The PDK used here is ASAP7 with modified .lib files: the timing, capacitance and power values were changed, while the .lef, .gds and wire RC files are unchanged. All results below are for the modified .lib, and differ from what the original PDK gives.

**config.mk**
```make
export PLATFORM = asap7
export DESIGN_NAME = load_store_unit_flat
export DESIGN_NICKNAME = d
export VERILOG_FILES = /design/src/rtl/load_store_unit_if.sv /design/src/rtl/load_store_unit.sv /design/src/flat_wrapper.sv
export SDC_FILE = /design/constraint.sdc
export NUM_CORES = 1
export LEC_CHECK = 0
export BUFFER_PORTS_ARGS = -buffer_cell BUFx4_ASAP7_75t_R
export CAP_MARGIN = 10
export CORE_UTILIZATION = 41
export CORNER = TC
export CTS_CLUSTER_DIAMETER = 20
export DETAILED_ROUTE_END_ITERATION = 7
export PLACE_DENSITY = 0.66
export SYNTH_ARGS = -nofsm -noshare
export SYNTH_HDL_FRONTEND = slang
export SYNTH_SLANG_ARGS = --single-unit
export TC_NLDM_LIB_FILES = /design/modified/asap7sc7p5t_AO_RVT_TT_nldm_211120.lib /design/modified/asap7sc7p5t_INVBUF_RVT_TT_nldm_220122.lib /design/modified/asap7sc7p5t_OA_RVT_TT_nldm_211120.lib /design/modified/asap7sc7p5t_SIMPLE_RVT_TT_nldm_211120.lib /design/modified/asap7sc7p5t_SEQ_RVT_TT_nldm_220123.lib
```
**constraint.sdc**
```tcl
# times in ps, capacitances in fF
create_clock -name clk -period 470 [get_ports clk]
set_input_delay 47 -clock clk [delete_from_list [all_inputs] [get_ports clk]]
set_output_delay 47 -clock clk [all_outputs]
set_load 5 [all_outputs]
```
**src/rtl/load_store_unit_if.sv**
```systemverilog
// Data-memory bus between the load/store unit (master) and data memory (slave).
// A transfer completes in the cycle mem_ready is sampled high while mem_req is high.
interface load_store_unit_if #(
    parameter int ADDR_WIDTH = 32
) ();
    logic                  mem_req;
    logic                  mem_we;
    logic [ADDR_WIDTH-1:0] mem_addr;
    logic [3:0]            mem_be;
    logic [31:0]           mem_wdata;
    logic                  mem_ready;
    logic [31:0]           mem_rdata;

    modport master (
        output mem_req, mem_we, mem_addr, mem_be, mem_wdata,
        input  mem_ready, mem_rdata
    );

    modport slave (
        input  mem_req, mem_we, mem_addr, mem_be, mem_wdata,
        output mem_ready, mem_rdata
    );
endinterface

```
**src/rtl/load_store_unit.sv**
```systemverilog
// Load/store unit: checks alignment, lane-shifts store data, runs one memory
// handshake per accepted start and extracts/extends the loaded value.
// Unrecognised split options behave as lw. An unusual store mask is classified
// by its widest lane: bit 3 set means word, else bit 1 set means halfword.
module load_store_unit #(
    parameter int ADDR_WIDTH = 32,
    parameter int TIMEOUT    = 16
) (
    input  logic                  clk,
    input  logic                  rst_n,
    input  logic                  start,
    input  logic [3:0]            memory_write_enable,
    input  logic [2:0]            memory_split_option,
    input  logic [ADDR_WIDTH-1:0] address,
    input  logic [31:0]           store_data,
    output logic                  busy,
    output logic                  done,
    output logic [31:0]           load_data,
    output logic                  misaligned,
    output logic                  bus_error,
    load_store_unit_if.master     mem
);

    typedef enum logic [1:0] {
        IDLE = 2'd0,
        REQ  = 2'd1,
        DONE = 2'd2
    } state_t;

    state_t state_q, state_d;

    logic [7:0]            cnt_q;
    logic                  mis_q;
    logic                  berr_q;

    // Request captured at start; held stable for the whole REQ phase.
    logic                  we_p1;
    logic [ADDR_WIDTH-1:0] addr_p1;
    logic [3:0]            be_p1;
    logic [31:0]           wdata_p1;
    logic [2:0]            opt_p1;
    logic [1:0]            off_p1;

    logic                  is_store;
    logic                  is_word;
    logic                  is_half;
    logic                  aligned;
    logic                  last_try;

    // Sign/zero extension of the addressed lane(s) of the read word.
    function automatic logic [31:0] extract_load(input logic [2:0]  opt,
                                                 input logic [1:0]  off,
                                                 input logic [31:0] rdata);
        logic        [31:0] w;
        logic signed [7:0]  b;
        logic signed [15:0] h;
        logic signed [31:0] r;
        w = rdata >> {off, 3'b000};
        b = w[7:0];
        h = w[15:0];
        case (opt)
            3'b001:  r = h;
            3'b010:  r = {16'h0000, w[15:0]};
            3'b011:  r = b;
            3'b100:  r = {24'h000000, w[7:0]};
            default: r = rdata;
        endcase
        return r;
    endfunction

    // Access classification and alignment of the incoming request.
    always_comb begin
        is_store = (memory_write_enable != 4'b0000);
        is_word  = 1'b0;
        is_half  = 1'b0;
        if (is_store) begin
            is_word = memory_write_enable[3];
            is_half = !memory_write_enable[3] && memory_write_enable[1];
        end else begin
            is_half = (memory_split_option == 3'b001) || (memory_split_option == 3'b010);
            is_word = !is_half && (memory_split_option != 3'b011)
                               && (memory_split_option != 3'b100);
        end
        aligned = !(is_word && (address[1:0] != 2'b00)) && !(is_half && address[0]);
    end

    // State register.
    always_ff @(posedge clk) begin
        if (!rst_n) begin
            state_q <= IDLE;
        end else begin
            state_q <= state_d;
        end
    end

    // Next-state and bus/status outputs; bus outputs are zero outside REQ.
    always_comb begin
        state_d       = state_q;
        busy          = 1'b0;
        done          = 1'b0;
        misaligned    = 1'b0;
        bus_error     = 1'b0;
        mem.mem_req   = 1'b0;
        mem.mem_we    = 1'b0;
        mem.mem_addr  = '0;
        mem.mem_be    = 4'b0000;
        mem.mem_wdata = 32'h0;
        last_try      = (cnt_q == 8'(TIMEOUT - 1));
        case (state_q)
            IDLE: begin
                if (start) begin
                    state_d = aligned ? REQ : DONE;
                end
            end
            REQ: begin
                busy          = 1'b1;
                mem.mem_req   = 1'b1;
                mem.mem_we    = we_p1;
                mem.mem_addr  = addr_p1;
                mem.mem_be    = be_p1;
                mem.mem_wdata = wdata_p1;
                if (mem.mem_ready || last_try) begin
                    state_d = DONE;
                end
            end
            DONE: begin
                busy       = 1'b1;
                done       = 1'b1;
                misaligned = mis_q;
                bus_error  = berr_q;
                state_d    = IDLE;
            end
            default: begin
                state_d = IDLE;
            end
        endcase
    end

    // Capture the request lanes when an aligned access is accepted.
    always_ff @(posedge clk) begin
        if (state_q == IDLE && start && aligned) begin
            we_p1    <= is_store;
            addr_p1  <= {address[ADDR_WIDTH-1:2], 2'b00};
            be_p1    <= is_store ? (memory_write_enable << address[1:0]) : 4'b0000;
            wdata_p1 <= store_data << {address[1:0], 3'b000};
            opt_p1   <= memory_split_option;
            off_p1   <= address[1:0];
        end
    end

    // Timeout counter, completion flags and the held load result.
    always_ff @(posedge clk) begin
        if (!rst_n) begin
            cnt_q     <= 8'd0;
            mis_q     <= 1'b0;
            berr_q    <= 1'b0;
            load_data <= 32'h0;
        end else begin
            case (state_q)
                IDLE: begin
                    cnt_q <= 8'd0;
                    if (start) begin
                        mis_q  <= !aligned;
                        berr_q <= 1'b0;
                        if (!aligned) begin
                            load_data <= 32'h0;
                        end
                    end
                end
                REQ: begin
                    if (mem.mem_ready) begin
                        load_data <= we_p1 ? 32'h0 : extract_load(opt_p1, off_p1, mem.mem_rdata);
                    end else if (last_try) begin
                        berr_q    <= 1'b1;
                        load_data <= 32'h0;
                    end else begin
                        cnt_q <= cnt_q + 8'd1;
                    end
                end
                default: begin
                    cnt_q <= 8'd0;
                end
            endcase
        end
    end

endmodule
```
**src/flat_wrapper.sv**
```systemverilog
// flat-port wrapper written by rule: the top's interface ports become plain ports
module load_store_unit_flat 
#(
    parameter int ADDR_WIDTH = 32,
    parameter int TIMEOUT    = 16
)
  (clk, rst_n, start, memory_write_enable, memory_split_option, address, store_data, busy, done, load_data, misaligned, bus_error, mem_mem_req, mem_mem_we, mem_mem_addr, mem_mem_be, mem_mem_wdata, mem_mem_ready, mem_mem_rdata);
  load_store_unit_if #(.ADDR_WIDTH(ADDR_WIDTH)) mem_i ();
  input  logic clk;
  input  logic rst_n;
  input  logic start;
  input  logic [3:0] memory_write_enable;
  input  logic [2:0] memory_split_option;
  input  logic [ADDR_WIDTH-1:0] address;
  input  logic [31:0] store_data;
  output logic busy;
  output logic done;
  output logic [31:0] load_data;
  output logic misaligned;
  output logic bus_error;
  output wire logic [$bits(mem_i.mem_req)-1:0] mem_mem_req;
  output wire logic [$bits(mem_i.mem_we)-1:0] mem_mem_we;
  output wire logic [$bits(mem_i.mem_addr)-1:0] mem_mem_addr;
  output wire logic [$bits(mem_i.mem_be)-1:0] mem_mem_be;
  output wire logic [$bits(mem_i.mem_wdata)-1:0] mem_mem_wdata;
  input wire logic [$bits(mem_i.mem_ready)-1:0] mem_mem_ready;
  input wire logic [$bits(mem_i.mem_rdata)-1:0] mem_mem_rdata;
  assign mem_mem_req = mem_i.mem_req;
  assign mem_mem_we = mem_i.mem_we;
  assign mem_mem_addr = mem_i.mem_addr;
  assign mem_mem_be = mem_i.mem_be;
  assign mem_mem_wdata = mem_i.mem_wdata;
  assign mem_i.mem_ready = mem_mem_ready;
  assign mem_i.mem_rdata = mem_mem_rdata;
  load_store_unit #(.ADDR_WIDTH(ADDR_WIDTH), .TIMEOUT(TIMEOUT)) u_core (.clk(clk), .rst_n(rst_n), .start(start), .memory_write_enable(memory_write_enable), .memory_split_option(memory_split_option), .address(address), .store_data(store_data), .busy(busy), .done(done), .load_data(load_data), .misaligned(misaligned), .bus_error(bus_error), .mem(mem_i));
endmodule
```
**asap7_excerpts/config.mk**
```make
# Excerpt of asap7/config.mk
# A value set with ?= is a default, which the design's own settings replace.
export DONT_USE_CELLS          = *x1p*_ASAP7* *xp*_ASAP7*
export DONT_USE_CELLS          += SDF* ICG*
export MIN_ROUTING_LAYER       ?= M2
export MIN_CLK_ROUTING_LAYER   ?= M4
export MAX_ROUTING_LAYER       ?= M7
```
**asap7_excerpts/tech.lef**
```lef
# Excerpt of asap7/lef/asap7_tech_1x_201209.lef
LAYER M1
  TYPE ROUTING ;
  DIRECTION VERTICAL ;
  PITCH 0.036 ;
  WIDTH 0.018 ;
END M1
LAYER M2
  TYPE ROUTING ;
  DIRECTION HORIZONTAL ;
  WIDTH 0.018 ;
  PITCH 0.045 0.036 ;
END M2
LAYER M3
  TYPE ROUTING ;
  DIRECTION VERTICAL ;
  PITCH 0.036 ;
  WIDTH 0.018 ;
END M3
LAYER M4
  TYPE ROUTING ;
  DIRECTION HORIZONTAL ;
  PITCH 0.048 ;
  WIDTH 0.024 ;
END M4
LAYER M5
  TYPE ROUTING ;
  DIRECTION VERTICAL ;
  PITCH 0.048 ;
  WIDTH 0.024 ;
END M5
LAYER M6
  TYPE ROUTING ;
  DIRECTION HORIZONTAL ;
  PITCH 0.064 ;
  WIDTH 0.032 ;
END M6
LAYER M7
  TYPE ROUTING ;
  DIRECTION VERTICAL ;
  PITCH 0.064 ;
  WIDTH 0.032 ;
  TYPE ROUTING ;
  DIRECTION VERTICAL ;
END M7
# Excerpt of asap7/lef/asap7sc7p5t_28_R_1x_220121a.lef
SITE asap7sc7p5t
  CLASS CORE ;
  SIZE 0.054 BY 0.270 ;
END asap7sc7p5t
```
**asap7_excerpts/setRC.tcl**
```tcl
# Excerpt of asap7/setRC.tcl
# Resistance in kohm and capacitance in fF, per um of wire. Final timing uses extracted values instead.
set_layer_rc -layer M2 -resistance 4.62311E-02 -capacitance 1.84542E-01
set_layer_rc -layer M3 -resistance 3.63251E-02 -capacitance 1.53955E-01
set_layer_rc -layer M4 -resistance 2.03083E-02 -capacitance 1.89434E-01
set_layer_rc -layer M5 -resistance 1.93005E-02 -capacitance 1.71593E-01
set_layer_rc -layer M6 -resistance 1.18619E-02 -capacitance 1.76146E-01
set_layer_rc -layer M7 -resistance 1.25311E-02 -capacitance 1.47030E-01
set_wire_rc -signal -resistance 3.23151E-02 -capacitance 1.73323E-01
set_wire_rc -clock -resistance 5.13971E-02 -capacitance 1.44549E-01
```
**asap7_excerpts/modified/cells.lib**
```liberty
/* Modified .lib (not the original ASAP7 values) */
/* An excerpt, not the whole library; the values are the modified ones that the flow read. Cells:
   for some kinds of gate, the type with the most total area after synthesis (run 1). It also covers
   part of the worst setup path after layout (run 1). Some of that path's arcs have their delay
   table, with only the index points near the path's slews and loads. Further tables are examples,
   with their first few index points only. Units and nominal conditions, the same in each file, are
   given once. Everything else is left out. */
/* /design/modified/asap7sc7p5t_AO_RVT_TT_nldm_211120.lib (modified) */
library (asap7sc7p5t_AO_RVT_TT_nldm_211120) {
  delay_model : table_lookup;
  capacitive_load_unit (1,ff);
  leakage_power_unit : "1pW";
  time_unit : "1ps";
  voltage_unit : "1V";
  nom_voltage : 0.7;
  lu_table_template (delay_template_7x7_x1) {
    variable_1 : input_net_transition;
    variable_2 : total_output_net_capacitance;
  }
  power_lut_template (power_template_7x7_x1) {
    variable_1 : input_transition_time;
    variable_2 : total_output_net_capacitance;
  }
  cell (AO21x1_ASAP7_75t_R) {
    area : 0.08748;
    leakage_power () {
      value : 196.559;
    }
    pin (Y) {
      direction : output;
      function : "(A1 * A2) + (B)";
      timing () {
        related_pin : "A1";
        timing_sense : positive_unate;
        timing_type : combinational;
        cell_rise (delay_template_7x7_x1) {
          index_1 ("5, 10, 20");
          index_2 ("0.72, 1.44");
          values ( \
            "14.8091, 17.7157", \
            "15.7931, 18.6983", \
            "17.6006, 20.5089" \
          );
        }
      }
      internal_power () {
        related_pin : "B";
        when : "(!A1 * !A2)";
        rise_power (power_template_7x7_x1) {
          index_1 ("5, 10, 20");
          index_2 ("0.72, 1.44, 2.88");
          values ( \
            "0.111179, 0.115639, 0.11929", \
            "0.106603, 0.110811, 0.114596", \
            "0.10212, 0.105666, 0.110442" \
          );
        }
      }
    }
    pin (A1) {
      direction : input;
      capacitance : 0.411459;
    }
    pin (A2) {
      direction : input;
      capacitance : 0.421815;
    }
    pin (B) {
      direction : input;
      capacitance : 0.422345;
    }
  }
}
/* /design/modified/asap7sc7p5t_INVBUF_RVT_TT_nldm_220122.lib (modified) */
library (asap7sc7p5t_INVBUF_RVT_TT_nldm_211120) {
  lu_table_template (delay_template_7x7_x1) {
    variable_1 : input_net_transition;
    variable_2 : total_output_net_capacitance;
  }
  power_lut_template (power_template_7x7_x1) {
    variable_1 : input_transition_time;
    variable_2 : total_output_net_capacitance;
  }
  cell (BUFx2_ASAP7_75t_R) {
    area : 0.0729;
    leakage_power () {
      value : 201.91;
    }
    pin (Y) {
      direction : output;
      function : "A";
      internal_power () {
        related_pin : "A";
        rise_power (power_template_7x7_x1) {
          index_1 ("5, 10");
          index_2 ("1.44, 2.88, 5.76");
          values ( \
            "0.147724, 0.154788, 0.161168", \
            "0.144626, 0.151104, 0.158328" \
          );
        }
      }
    }
    pin (A) {
      direction : input;
      capacitance : 0.432766;
    }
  }
  cell (BUFx4_ASAP7_75t_R) {
    area : 0.10206;
    pin (Y) {
      direction : output;
      function : "A";
      timing () {
        related_pin : "A";
        timing_sense : positive_unate;
        timing_type : combinational;
        cell_fall (delay_template_7x7_x1) {
          index_1 ("20, 40");
          index_2 ("2.88, 5.76, 11.52");
          values ( \
            "36.8228, 41.0789, 48.0313", \
            "45.5266, 49.7774, 56.7176" \
          );
        }
      }
    }
    pin (A) {
      direction : input;
      capacitance : 0.436388;
    }
  }
  cell (BUFx6f_ASAP7_75t_R) {
    area : 0.1458;
    pin (Y) {
      direction : output;
      function : "A";
      timing () {
        related_pin : "A";
        timing_sense : positive_unate;
        timing_type : combinational;
        cell_rise (delay_template_7x7_x1) {
          index_1 ("80, 160, 320");
          index_2 ("11.52, 23.04, 46.08");
          values ( \
            "45.0055, 54.3532, 72.5041", \
            "56.0266, 65.4055, 83.4701", \
            "70.3632, 80.0331, 97.9998" \
          );
        }
      }
    }
    pin (A) {
      direction : input;
      capacitance : 0.974325;
    }
  }
  cell (INVx1_ASAP7_75t_R) {
    area : 0.04374;
    leakage_power () {
      value : 67.018;
    }
    pin (Y) {
      direction : output;
      function : "!A";
      timing () {
        related_pin : "A";
        timing_sense : negative_unate;
        timing_type : combinational;
        cell_rise (delay_template_7x7_x1) {
          index_1 ("5, 10, 20");
          index_2 ("0.72, 1.44");
          values ( \
            "5.45665, 7.77459", \
            "6.87249, 9.17656", \
            "9.15863, 12.0622" \
          );
        }
      }
    }
    pin (A) {
      direction : input;
      capacitance : 0.502142;
    }
  }
}
/* /design/modified/asap7sc7p5t_OA_RVT_TT_nldm_211120.lib (modified) */
library (asap7sc7p5t_OA_RVT_TT_nldm_211120) {
  lu_table_template (delay_template_7x7_x1) {
    variable_1 : input_net_transition;
    variable_2 : total_output_net_capacitance;
  }
  cell (OA22x2_ASAP7_75t_R) {
    area : 0.1458;
    leakage_power () {
      value : 190.833;
    }
    pin (Y) {
      direction : output;
      function : "(A1 * B1) + (A1 * B2) + (A2 * B1) + (A2 * B2)";
      timing () {
        related_pin : "A1";
        timing_sense : positive_unate;
        timing_type : combinational;
        cell_rise (delay_template_7x7_x1) {
          index_1 ("5, 10");
          index_2 ("1.44, 2.88");
          values ( \
            "23.8413, 27.8459", \
            "25.4604, 29.4519" \
          );
        }
      }
    }
    pin (A1) {
      direction : input;
      capacitance : 0.44326;
    }
    pin (A2) {
      direction : input;
      capacitance : 0.474549;
    }
    pin (B1) {
      direction : input;
      capacitance : 0.405123;
    }
    pin (B2) {
      direction : input;
      capacitance : 0.449274;
    }
  }
}
/* /design/modified/asap7sc7p5t_SIMPLE_RVT_TT_nldm_211120.lib (modified) */
library (asap7sc7p5t_SIMPLE_RVT_TT_nldm_211120) {
  lu_table_template (delay_template_7x7_x1) {
    variable_1 : input_net_transition;
    variable_2 : total_output_net_capacitance;
  }
  cell (AND2x2_ASAP7_75t_R) {
    area : 0.08748;
    leakage_power () {
      value : 181.241;
    }
    pin (Y) {
      direction : output;
      function : "(A * B)";
      timing () {
        related_pin : "A";
        timing_sense : positive_unate;
        timing_type : combinational;
        cell_rise (delay_template_7x7_x1) {
          index_1 ("5, 10");
          index_2 ("1.44, 2.88");
          values ( \
            "13.5389, 16.0355", \
            "14.3828, 16.8719" \
          );
        }
      }
    }
    pin (A) {
      direction : input;
      capacitance : 0.439827;
    }
    pin (B) {
      direction : input;
      capacitance : 0.478953;
    }
  }
  cell (NAND2x1_ASAP7_75t_R) {
    area : 0.08748;
    leakage_power () {
      value : 108.57;
    }
    pin (Y) {
      direction : output;
      function : "(!A) + (!B)";
      timing () {
        related_pin : "A";
        timing_sense : negative_unate;
        timing_type : combinational;
        cell_rise (delay_template_7x7_x1) {
          index_1 ("20, 40, 80");
          index_2 ("2.88, 5.76, 11.52");
          values ( \
            "26.801, 39.3028, 64.1833", \
            "35.0383, 47.6565, 72.2633", \
            "47.9078, 63.5981, 88.9733" \
          );
        }
      }
    }
    pin (A) {
      direction : input;
      capacitance : 0.901067;
    }
    pin (B) {
      direction : input;
      capacitance : 0.901201;
    }
  }
  cell (NOR2x1_ASAP7_75t_R) {
    area : 0.08748;
    leakage_power () {
      value : 87.8072;
    }
    pin (Y) {
      direction : output;
      function : "(!A * !B)";
      timing () {
        related_pin : "B";
        timing_sense : negative_unate;
        timing_type : combinational;
        cell_fall (delay_template_7x7_x1) {
          index_1 ("40, 80");
          index_2 ("0.72, 1.44, 2.88");
          values ( \
            "16.195, 20.7489, 27.7766", \
            "21.3997, 27.5181, 37.2107" \
          );
        }
      }
    }
    pin (A) {
      direction : input;
      capacitance : 0.941278;
    }
    pin (B) {
      direction : input;
      capacitance : 0.956149;
    }
  }
  cell (OR3x1_ASAP7_75t_R) {
    area : 0.08748;
    leakage_power () {
      value : 112.617;
    }
    pin (Y) {
      direction : output;
      function : "(A) + (B) + (C)";
      timing () {
        related_pin : "A";
        timing_sense : positive_unate;
        timing_type : combinational;
        cell_rise (delay_template_7x7_x1) {
          index_1 ("5, 10, 20");
          index_2 ("0.72, 1.44, 2.88");
          values ( \
            "12.5064, 15.3831, 20.8499", \
            "14.0816, 16.9528, 22.4282", \
            "16.7841, 19.6623, 25.1437" \
          );
        }
      }
    }
    pin (A) {
      direction : input;
      capacitance : 0.567849;
    }
    pin (B) {
      direction : input;
      capacitance : 0.53094;
    }
    pin (C) {
      direction : input;
      capacitance : 0.531214;
    }
  }
  cell (TIELOx1_ASAP7_75t_R) {
    area : 0.04374;
    leakage_power () {
      value : 2.30127;
    }
    pin (L) {
      direction : output;
      function : "0";
    }
  }
  cell (XOR2x2_ASAP7_75t_R) {
    area : 0.16038;
    leakage_power () {
      value : 196.222;
    }
    pin (Y) {
      direction : output;
      function : "(A * !B) + (!A * B)";
      timing () {
        related_pin : "A";
        timing_sense : positive_unate;
        timing_type : combinational;
        when : "!B";
        cell_rise (delay_template_7x7_x1) {
          index_1 ("5, 10, 20");
          index_2 ("1.44, 2.88, 5.76");
          values ( \
            "24.6371, 28.8155, 35.9765", \
            "25.9273, 30.1028, 37.2637", \
            "28.3196, 32.4756, 39.6116" \
          );
        }
      }
    }
    pin (A) {
      direction : input;
      capacitance : 0.755086;
    }
    pin (B) {
      direction : input;
      capacitance : 0.797065;
    }
  }
}
/* /design/modified/asap7sc7p5t_SEQ_RVT_TT_nldm_220123.lib (modified) */
library (asap7sc7p5t_SEQ_RVT_TT_nldm_220123) {
  lu_table_template (delay_template_7x7) {
    variable_1 : input_net_transition;
    variable_2 : total_output_net_capacitance;
  }
  power_lut_template (passive_power_template_7x1) {
    variable_1 : input_transition_time;
  }
  cell (DFFHQNx1_ASAP7_75t_R) {
    area : 0.2916;
    leakage_power () {
      value : 307.848;
    }
    pin (QN) {
      direction : output;
      function : "IQN";
      timing () {
        related_pin : "CLK";
        timing_sense : non_unate;
        timing_type : rising_edge;
        cell_fall (delay_template_7x7) {
          index_1 ("10, 20, 40");
          index_2 ("5.76, 11.52");
          values ( \
            "58.4878, 74.989", \
            "61.1073, 77.6142", \
            "65.6112, 82.1304" \
          );
        }
      }
    }
    pin (CLK) {
      direction : input;
      capacitance : 0.379789;
      internal_power () {
        when : "(!D * !QN)";
        fall_power (passive_power_template_7x1) {
          index_1 ("5, 10, 20");
          values ( \
            "0.52793, 0.524773, 0.519346" \
          );
        }
      }
    }
    pin (D) {
      direction : input;
      capacitance : 0.447058;
    }
    ff (IQN,IQNN) {
      clocked_on : "CLK";
      next_state : "!D";
    }
  }
}
```
The following results are with the modified .lib, not the original.
## Word level (Yosys, flattened, before mapping)

Cells that the tools add are included.

| word-level totals | value |
|---|---|
| output and inout port bits | 106 |
| register bits after elaboration | 116 |
| bits of input ports | 107 |

| cells by class | value |
|---|---|
| equal/unequal tests | 17 |
| shift-type cells | 3 |
| reductions and logical operators | 26 |
| multiplexer cells | 26 |
| add/sub/neg operators | 1 |
| bitwise operators | 2 |

Operators with widths:

| kind | number |
|---|---|
| 32-bit 2-to-1 mux | 7 |
| 32-bit case mux with 4 select lines | 1 |
| 32-bit case mux with 2 select lines | 1 |
| 32-bit by 5-bit << shifter with 32-bit output | 1 |
| 32-bit by 5-bit >> shifter with 16-bit output | 1 |
| 1-bit 2-to-1 mux | 11 |
| 3-bit by 2-bit == test with 1-bit output (second input constant) | 3 |
| 8-bit by 1-bit adder with 8-bit output (second input constant) | 1 |
| 8-bit by 4-bit == test with 1-bit output (second input constant) | 1 |
| 1-bit logical AND | 8 |
| 2-bit AND reduction | 4 |
| 4-bit AND reduction | 2 |
| 3-bit by 1-bit == test with 1-bit output (second input constant) | 2 |
| 2-bit 2-to-1 mux | 3 |
| 2-bit inequality test (second input constant) | 3 |
| 3-bit by 2-bit inequality test with 1-bit output (second input constant) | 2 |
| 1-bit zero test | 5 |
| 4-bit 2-to-1 mux | 1 |
| 2-bit by 1-bit inequality test with 1-bit output (second input constant) | 2 |
| 2-bit case mux with 2 select lines | 1 |
| 2-bit nonzero test | 2 |
| 4-bit nonzero test | 1 |
| 4-bit by 2-bit << shifter with 4-bit output | 1 |
| 3-bit == test (second input constant) | 1 |
| 8 further kinds | 10 |

## Logic depth before layout (Yosys ltp)

Gate-level depths: netlist (run 1).

| depth | value |
|---|---|
| depth in word-level cells | 12 |
| depth in mapped cells | 10 |
| mapped depth without buffers | 6 |

## Worst setup path before layout (run 1)

OpenSTA, ideal clock, no wires.

| path | value |
|---|---|
| kind | input to register |
| from | in address[0] |
| to | reg u_core.wdata_p1[17] |
| buffers on the path | 5 |
| stages | 9 |
| slack | 196.7 ps |
| data arrival time | 259.1 ps |
| setup time | 14.2 ps |
| cell sequence | BUFx4f -> OR2x2 -> BUFx6f -> OA21x2 -> AOI21x1 -> BUFx6f -> BUFx6f -> BUFx4f -> OA21x2 |

| on the way | value |
|---|---|
| cells in the longest elaborated chain, start to end | 5 |
| elaborated cells on any way between the ends | 8 |
| classes of those cells | 1 x shift; 7 x reduce/logical |

RTL lines:

| what | RTL line | source |
|---|---|---|
| start: declaration | flat_wrapper.sv:14 | `input logic [ADDR_WIDTH-1:0] address;` |
| parallel branches: the longest is 5 deep, another holds 32-bit by 5-bit << shifter with 32-bit output | -- |  |
| end signal: assignment | load_store_unit.sv:145 | `wdata_p1 <= store_data << {address[1:0], 3'b000};` |
| end: declaration | load_store_unit.sv:40 | `logic [31:0] wdata_p1;` |

Several ways; the timed one is not identified.
A chain may end at the register's enable or synchronous reset.

## Worst setup path in the final report (run 1)

| path | value |
|---|---|
| from | reg u_core.state_q[1] |
| to | out mem_mem_wdata[4] |

| on the way | value |
|---|---|
| cells in the longest elaborated chain, start to end | 2 |

RTL lines:

| what | RTL line | source |
|---|---|---|
| start: declaration | load_store_unit.sv:30 | `state_t state_q, state_d;` |
| start signal: assignment | load_store_unit.sv:92 | `state_q <= state_d;` |
| 2-bit by 1-bit == test with 1-bit output | load_store_unit.sv:109 | `case (state_q)` |
| 32-bit 2-to-1 mux | load_store_unit.sv:109 |  |
| end: declaration | flat_wrapper.sv:25 | `output wire logic [$bits(mem_i.mem_wdata)-1:0] mem_mem_wdata;` |

Every way passes these cells.

## The excerpt's cells in the synthesized netlist (run 1)

Instances and area:

| cell | number | area (um^2) |
|---|---|---|
| DFFHQNx1 | 116 | 33.826 |
| BUFx2 | 116 | 8.456 |
| AO21x1 | 96 | 8.398 |
| NOR2x1 | 94 | 8.223 |
| AND2x2 | 53 | 4.636 |
| NAND2x1 | 45 | 3.937 |
| INVx1 | 86 | 3.762 |
| OR3x1 | 28 | 2.449 |
| OA22x2 | 16 | 2.333 |
| BUFx6f | 5 | 0.729 |
| XOR2x2 | 4 | 0.642 |
| TIELOx1 | 1 | 0.044 |
| other types (19) | 191 | 21.403 |
| total | 851 | 98.838 |

## Worst setup path after layout (run 1), arc by arc

With extracted wires. A load is pins plus wire; the timer also models wire resistance, so a delay can differ from the table's value at that load.

| launch | value |
|---|---|
| kind | register to output |
| clock arrival at the launching flip-flop | 91.6 ps |

Arc by arc:

| cell | arc | edge in and out | wire delay to the input (ps) | slew at the input (ps) | fanout | load (fF) | arc delay (ps) |
|---|---|---|---|---|---|---|---|
| DFFHQNx1 | CLK->QN | rise->fall | 0.0 | 16.0 | 11 | 7.92 | 65.4 |
| NAND2x1 | A->Y | fall->rise | 0.5 | 56.7 | 8 | 8.54 | 65.7 |
| BUFx6f | A->Y | rise->rise | 1.9 | 97.7 | 28 | 29.77 | 56.6 |
| NOR2x1 | B->Y | rise->fall | 13.3 | 74.5 | 1 | 1.08 | 23.5 |
| BUFx4 | A->Y | fall->fall | 0.2 | 24.9 | 1 | 5.18 | 42.1 |

| end of the path | value |
|---|---|
| data arrival time | 361.4 ps |
| required time | 423.0 ps |
| slack | 61.6 ps |

The following results are with the modified .lib, not the original.
==> results of run 1 <==
[layer usage]
layer | up-vias | part of all wire, %
M4 | 153 | 9.0
M7 | - | 0
M5 | 0 | 7.2
M6 | 0 | 0
M1 | 3086 | -
M3 | 440 | 45
M2 | 3806 | 39
[final cells by class]
| cell class | count | area [um^2] | area share (%) |
|---|---|---|---|
| clock buffer | 23 | 4.49 | 3.64 |
| inverter | 86 | 3.76 | 3.05 |
| tap | 114 | 3.32 | 2.69 |
| multi-input combinational | 511 | 50.6 | 41.0 |
| timing repair buffer | 267 | 25.8 | 20.9 |
| sequential | 116 | 33.8 | 27.4 |
| clock inverter | 9 | 1.53 | 1.24 |
| tie | 2 | 0.0875 | 0.0709 |
[power groups by stage]
stage	sequential, mW	clock (mW)	combinational (mW)
floorplan	0.370	0	0.267
finish	0.369	0.291	0.289
CTS	0.369	0.297	0.289
global route	0.372	0.308	0.304
global placement	0.378	0	0.281
detailed placement	0.378	0	0.283
[logic make-up (layout without fill, tap and decap cells)]
logic type / count (synthesis) / count (layout) / synth area share, %
and+or+nand+nor: 282 / 282 / 25.2
xor gates and xnor gates: 5 / 5 / 0.811
AOI/OAI and AO/OA: 224 / 224 / 25.1
DFF: 116 / 116 / 34.2
buffers and inverters: 223 / 385 / 14.6
other: 1 / 2 / 0.0443
[through the flow]
step / utilization [%] / setup WS [ps] / cell area, um^2
6_report: 51.7 / 61.6 / 123
5_1_grt: 51.7 / 42.6 / 123
4_1_cts: 51.5 / 62.7 / 123
3_3_place_gp: 47.7 / 127 / 114
3_5_place_dp: 47.7 / 123 / 114
2_1_floorplan: - / 197 / 98.9
[how the worst max path moves through the flow]
stage,end,slack (ps),depth (start not counted),from
floorplan,u_core.wdata_p1[17],197,9,address[0]
global placement,u_core.wdata_p1[23],127,6,address[0]
detailed placement,u_core.wdata_p1[21],123,6,address[0]
CTS,mem_mem_wdata[4],63,4,u_core.state_q[1]
global route,mem_mem_wdata[4],43,4,u_core.state_q[1]
finish,mem_mem_wdata[4],62,4,u_core.state_q[1]
[worst reg2reg max path, stage delays in order (launching register included)]
cell      delay [ps]
DFFHQNx1          68
BUFx3             50
INVx1             18
OR3x1             35
AO21x1            84
OA211x2           90
[what timing repair did]
item                                    4_1_cts  5_1_grt
gates resized for setup                       0        0
endpoints found under the setup margin        0        0
hold buffers                                 42        6
endpoints found under the hold margin        44        7
[registers in the layout, summed over array words and instances, names as in the netlist, 2 cells and up]
name	flops
u_core.opt_p1	3
u_core.cnt_q	8
u_core.be_p1	4
u_core.addr_p1	30
u_core.load_data	32
u_core.off_p1	2
u_core.state_q	2
u_core.wdata_p1	32
[cell usage in the layout (no fill, tap or decap), types with 28 or more instances in the layout]
cell type,instances
AND3x1,46
NOR2x1,94
BUFx2,49
BUFx4,211
NAND2x1,45
AO21x1,96
OR3x1,28
AND2x2,53
DFFHQNx1,116
INVx1,86
==> metrics, run 1 <==
IO Pins 213; CTS buffer count 17; worst reg-to-reg path cell count 5; static leakage 163 nW; Min-Delay Startpoint store_data[4]; first-pass GRT wire length 3.54 mm; #FFs+latches synth 116; WS Path Type reg2out; most frequent cells after synthesis BUFx2, DFFHQNx1, AO21x1, NOR2x1, INVx1; DRC 0; DR WL M3 1.02 mm; Final setup viols 0; DP HPWL 1.70 mm; Final Skew 5.10 ps; share of the synthesized area in the top cell type 34.2%; P&R area growth vs syn 24.8%; Final Hold Viols 0; sw power 0.287 mW; H-Tree Depth 4; Worst Hold Class in2reg; RSZ-0062 raised after global routing false; grt M3 use 16.7%; Final ANT Viol Nets 0; port buffer count 210; Max rail drop VDD 2.58 mV; Max Cap Viol 0; busiest grt layer M2; Distinct cells, synth 31; worst hold stages 4; largest net degree at the start of global routing 56; Synth Instances 851; Tot GR Track Use 8.96%; wire length per cell 2.02 um; # diodes 0; Worst EP required 423 ps; worst-skew pair later-pin latency 92 ps; RR Startpoint u_core.state_q[1]; critical-path cell list NAND2x1 > BUFx6f > NOR2x1 > BUFx4; syn avg cell area 0.116 um^2; clock share of power 30.7%; initial DRC count 217; Synth area leader DFFHQNx1; vias in the first global route 7256; post-synthesis cell area 98.8 um^2; fillers 1304; Final Slew Violations 0; share of cells above drive strength 1 41.4%; critical path peak fanout 28; Main synth FF type DFFHQNx1; DIE WIDTH 17.5 um; Critical Path AT 361 ps; Critical Path Sink Type primary output; dpl cells 1048; Final nets 1108; async set or reset register ratio after synthesis 0%; crit path max-delay cell type NAND2x1; hold slack 5.61 ps; vias post-DR 7485; Least-Margin Pin Slew 187 ps; capturing point of the worst reg2reg path u_core.mis_q; M2 Resource Use GR 20.1%; WHS Endpoint u_core.wdata_p1[4]; CTS tree done; combinational power share 30.4%; Post-CTS Setup Inserts 0; vias per inst 6.64; CTS root buffer BUFx4; setup TNS 0 ps; slowest stage delay, CP 66 ps; relative slew slack 41.6%; CTS clk-pin slew, worst paths 16 ps; M4 usage 3.46%; Cell Pwr Density 7700 nW/um^2; Die Y 17.5 um; cell types occupying the most area after synthesis DFFHQNx1, BUFx2, AO21x1, NOR2x1, AND2x2; Max Root-Sink Buffers 2; Total Power 0.950 mW; M2 wire length 893 um; yosys warns 1; RePlAce Congestion 0.557; Core ar. 239 um^2; Reg2Reg Setup Slack 122 ps; internal cell power 0.663 mW; Sw Ratio 30.2%; starting density of the core 41.4%; grt total ovfl 0; clk sink count 116; routed wl M4 206 um; Seq pwr share 38.9%; final std cells w/o fill 1128; f_max 2450 MHz; First-pass DRT Iterations 4; min Tclk post-route 408 ps; num rows 57; CP bufs+invs 2; sequential fraction of the synthesis area 34.2%; Worst setup SP type register; status complete, no violations; cell family with most CP delay buffers and inverters; Die ar. 307 um^2; Routed WL 2.28 mm; crit share post-route 86.9%
No activity file was read; power rests on OpenSTA's default activity.
==> run 2: changes to the inputs <==
--- a/config.mk
+++ b/config.mk
@@ -7,9 +7,10 @@
 export LEC_CHECK = 0
 export BUFFER_PORTS_ARGS = -buffer_cell BUFx4_ASAP7_75t_R
 export CAP_MARGIN = 10
+export CORE_ASPECT_RATIO = 0.9
 export CORE_UTILIZATION = 41
 export CORNER = TC
-export CTS_CLUSTER_DIAMETER = 20
+export CTS_CLUSTER_DIAMETER = 15
 export DETAILED_ROUTE_END_ITERATION = 7
 export PLACE_DENSITY = 0.66
 export SYNTH_ARGS = -nofsm -noshare
The following results are with the modified .lib, not the original.
==> metrics, run 2 (same netlist as run 1, synthesis figures left out) <==
status complete, no violations; RR Startpoint u_core.state_q[1]; vias in the first global route 7025; Routed WL 2.24 mm; M2 Resource Use GR 20.1%; grt M3 use 15.9%; Reg2Reg Setup Slack 116 ps; Critical Path AT 400 ps; IO Pins 213; First-pass DRT Iterations 4; Final nets 1101; CTS clk-pin slew, worst paths 16 ps; register area 33.8 um^2; setup TNS 0 ps; vias post-DR 7506; starting density of the core 41.6%; multi-input logic area 50.6 um^2; Final Hold Viols 0; Final Skew 7.13 ps; commonest cells after routing, fill and taps aside BUFx4, DFFHQNx1, AO21x1, NOR2x1, INVx1; Largest regs u_core.load_data: 32 flops, u_core.wdata_p1: 32 flops, u_core.addr_p1: 30 flops; CTS buffer count 17; share of cells above drive strength 1 41.0%; num rows 54; capturing point of the worst reg2reg path u_core.load_data[13]; Tot GR Track Use 8.75%; WS Path Type reg2out; Max Root-Sink Buffers 2; Final setup viols 0; Die Y 16.7 um; clock share of power 30.7%; P&R area growth vs syn 23.5%; Max rail drop VDD 3.48 mV; Worst Hold Class in2reg; worst-skew pair later-pin latency 92 ps; worst reg-to-reg path cell count 5; DRC 0; relative slew slack 42.6%; min Tclk post-route 447 ps; CTS tree done; RePlAce Congestion 0.568; Critical Path Sink Type primary output; Cell Pwr Density 7770 nW/um^2; Die ar. 307 um^2; crit share post-route 95.2%; Max Cap Viol 0; grt total ovfl 0; Seq pwr share 39.0%; initial DRC count 219; RSZ-0062 raised after global routing false; Core ar. 238 um^2; fillers 1275; critical path peak fanout 30; most common cell after layout, fill and taps aside BUFx4; busiest grt layer M2; Post-CTS Setup Inserts 0; wire length per cell 2.01 um; worst hold stages 4; f_max 2240 MHz; M4 usage 3.25%; WHS Endpoint u_core.wdata_p1[4]; static leakage 162 nW; hold slack 5.03 ps; Final ANT Viol Nets 0; largest net degree at the start of global routing 50; DIE WIDTH 18.4 um; Min-Delay Startpoint store_data[4]; Least-Margin Pin Slew 184 ps; Worst setup SP type register; H-Tree Depth 4; # diodes 0; Sw Ratio 29.4%; combinational power share 30.3%; vias per inst 6.73; first-pass GRT wire length 3.49 mm; clk sink count 116; internal cell power 0.670 mW; port buffer count 210; Final Slew Violations 0; sw power 0.279 mW; DP HPWL 1.67 mm; CTS root buffer BUFx4; Worst EP required 423 ps
## run 2: power by group through the flow
stage	registers [mW]	clock network (mW)	logic [mW]
after floorplan	0.370	0	0.267
after global placement	0.378	0	0.281
after detailed placement	0.378	0	0.281
after CTS	0.370	0.296	0.288
after global routing	0.372	0.305	0.302
final	0.369	0.292	0.287
## run 2: layout make-up
type / instances / share of cell area, %
multi-input cells: 511 / 41.4
inverters: 86 / 3.08
well taps: 108 / 2.58
flip-flops and latches: 116 / 27.7
clock buffers: 25 / 3.94
tie cells: 2 / 0.0716
clock inverters: 7 / 0.513
repair buffers: 260 / 20.7
## run 2: what timing repair did
item,4_1_cts,5_1_grt
setup endpoints to repair,0,0
hold buffers,43,1
gates resized for setup,0,0
hold endpoints to repair,44,1
## run 2: worst max-delay path by stage
stage | startpoint | endpoint | slack (ps) | cells after the start
3_3_place_gp | address[0] | u_core.wdata_p1[18] | 126 | 6
6_report | u_core.state_q[1] | mem_mem_addr[26] | 23 | 4
4_1_cts | u_core.state_q[1] | mem_mem_addr[17] | 27 | 4
3_5_place_dp | address[0] | u_core.wdata_p1[21] | 124 | 6
5_1_grt | u_core.state_q[1] | mem_mem_addr[26] | 3 | 4
2_1_floorplan | address[0] | u_core.wdata_p1[17] | 197 | 9
## run 2: worst max-delay path: stages (launching register included)
cell and delay [ps]:
DFFHQNx1 91, NAND2x1 77, BUFx6f 56, NOR2x1 20, BUFx4 41
## run 2: through the flow
stage               worst slack (ps)  instance area (um^2)  power (mW)  util [%]  cells
floorplan                        197                  98.9       0.637         -    852
global route                    2.83                   122       0.979      51.4   1115
finish                          22.7                   122       0.948      51.4   1115
detailed placement               124                   113       0.659      47.7   1039
global placement                 126                   113       0.659      47.7   1039
CTS                             27.0                   122       0.953      51.3   1114
## run 2: per-layer routing
metal,up-vias,wire [um]
M3,455,989
M7,-,0
M2,3823,903
M1,3072,-
M4,156,197
M6,0,0
M5,0,151
==> run 3: changes to the inputs <==
--- a/config.mk
+++ b/config.mk
@@ -13,6 +13,7 @@
 export CTS_CLUSTER_DIAMETER = 15
 export DETAILED_ROUTE_END_ITERATION = 7
 export PLACE_DENSITY = 0.66
+export RECOVER_POWER = 50
 export SYNTH_ARGS = -nofsm -noshare
 export SYNTH_HDL_FRONTEND = slang
 export SYNTH_SLANG_ARGS = --single-unit
The following results are with the modified .lib, not the original.
==> metrics, run 3 (same netlist as run 1, synthesis figures left out) <==
status complete, no violations; final std cells w/o fill 1115; grt total ovfl 0; dpl ws 124 ps; vias post-DR 7503; setup TNS 0 ps; first-pass GRT wire length 3.49 mm; Cell Pwr Density 7770 nW/um^2; vias in the first global route 7025; fillers 1277; Die Y 16.7 um; f_max 2240 MHz; Core ar. 238 um^2; Final Slew Violations 0; Sw Ratio 29.4%; internal cell power 0.670 mW; Min-Delay Startpoint store_data[4]; Critical Path AT 400 ps; CTS root buffer BUFx4; Final ANT Viol Nets 0; Critical Path Sink Type primary output; share of cells above drive strength 1 41.0%; sw power 0.279 mW; Seq pwr share 39.0%; dpl cells 1039; Tot GR Track Use 8.75%; RePlAce Congestion 0.568; Setup WS post-layout 23.0 ps; Largest regs u_core.load_data: 32 flops, u_core.wdata_p1: 32 flops, u_core.addr_p1: 30 flops; Worst EP required 423 ps; clock share of power 30.8%; clk sink count 116; Total Power 0.948 mW; IO Pins 213; starting density of the core 41.6%; CTS tree done; Max Root-Sink Buffers 2; largest net degree at the start of global routing 50; min Tclk post-route 447 ps; CTS buffer count 17; Final nets 1101; static leakage 162 nW; num rows 54; port buffer count 210; initial DRC count 219; Die ar. 307 um^2; wire length per cell 2.01 um; Final Hold Viols 0; worst-skew pair later-pin latency 92 ps; Worst setup SP type register; relative slew slack 28.0%; DRC 0; vias per inst 6.73; critical path peak fanout 30; post-CTS sizing 0; Routed WL 2.24 mm; crit share post-route 95.1%; Least-Margin Pin Slew 230 ps; WS Path Type reg2out; First-pass DRT Iterations 4; critical path launch point u_core.state_q[1]; CTS clk-pin slew, worst paths 16 ps; combinational power share 30.3%; H-Tree Depth 4; Final Skew 7.13 ps; DIE WIDTH 18.4 um; Max Cap Viol 0; Worst Hold Class in2reg; Max rail drop VDD 3.48 mV; Final setup viols 0; RR Startpoint u_core.state_q[1]; RSZ-0062 raised after global routing false; DP HPWL 1.67 mm; most common cell after layout, fill and taps aside BUFx4; commonest cells after routing, fill and taps aside BUFx4, DFFHQNx1, AO21x1, NOR2x1, INVx1; P&R area growth vs syn 23.4%; # diodes 0
==> run 3: cell types whose count changed in the layout (fill, tap and decap cells not counted) <==
cell    delta
BUFx6f     -1
BUFx3      -2
BUFx2      +3
==> run 3: stage by stage <==
stage | area [um^2] | util (%) | hold WS [ps]
2_1_floorplan | 98.9 | - | 40.8
3_3_place_gp | 113 | 47.7 | 43.0
3_5_place_dp | 113 | 47.7 | 43.2
4_1_cts | 122 | 51.3 | 1.39
5_1_grt | 122 | 51.3 | 0.704
6_report | 122 | 51.3 | 5.03
==> run 3: repair_timing <==
action,4_1_cts,5_1_grt
endpoints found under the setup margin,0,0
setup buffers,0,0
hold buffers,43,1
endpoints found under the hold margin,44,1
==> run 3: final cells by class <==
class                   instances  area, um^2  area share, %
clock buffers                  25        4.81           3.94
repair buffers                260        25.2           20.6
flip-flops and latches        116        33.8           27.7
inverters                      86        3.76           3.08
tie cells                       2      0.0875         0.0717
well taps                     108        3.15           2.58
multi-input cells             511        50.6           41.4
clock inverters                 7       0.627          0.514
==> run 3: path summary, 6_finish.rpt <==
check,slack [ps],depth (start not counted),endpoint
max,23,4,mem_mem_addr[26]
min,5,4,u_core.wdata_p1[4]
max reg2reg,56,6,u_core.addr_p1[21]
min reg2reg,44,1,u_core.wdata_p1[20]
==> run 3: critical path: stages (launching register included) <==
cell	delay, ps
DFFHQNx1	90
NAND2x1	77
BUFx6f	56
NOR2x1	20
BUFx4	41
==> run 3: power groups by stage <==
stage               combinational, mW  clock, mW  sequential (mW)
floorplan                       0.267          0            0.370
global placement                0.281          0            0.378
detailed placement              0.281          0            0.378
CTS                             0.288      0.296            0.370
global route                    0.302      0.305            0.372
finish                          0.287      0.292            0.369
==> run 3: layer usage <==
layer  global-route usage [%]  up-vias  routed length (um)
M1                          -     3072                   -
M2                       20.1     3821                 904
M3                       15.9      454                 989
M4                       3.25      156                 197
M5                       3.98        0                 151
M6                          0        0                   0
M7                          0        -                   0
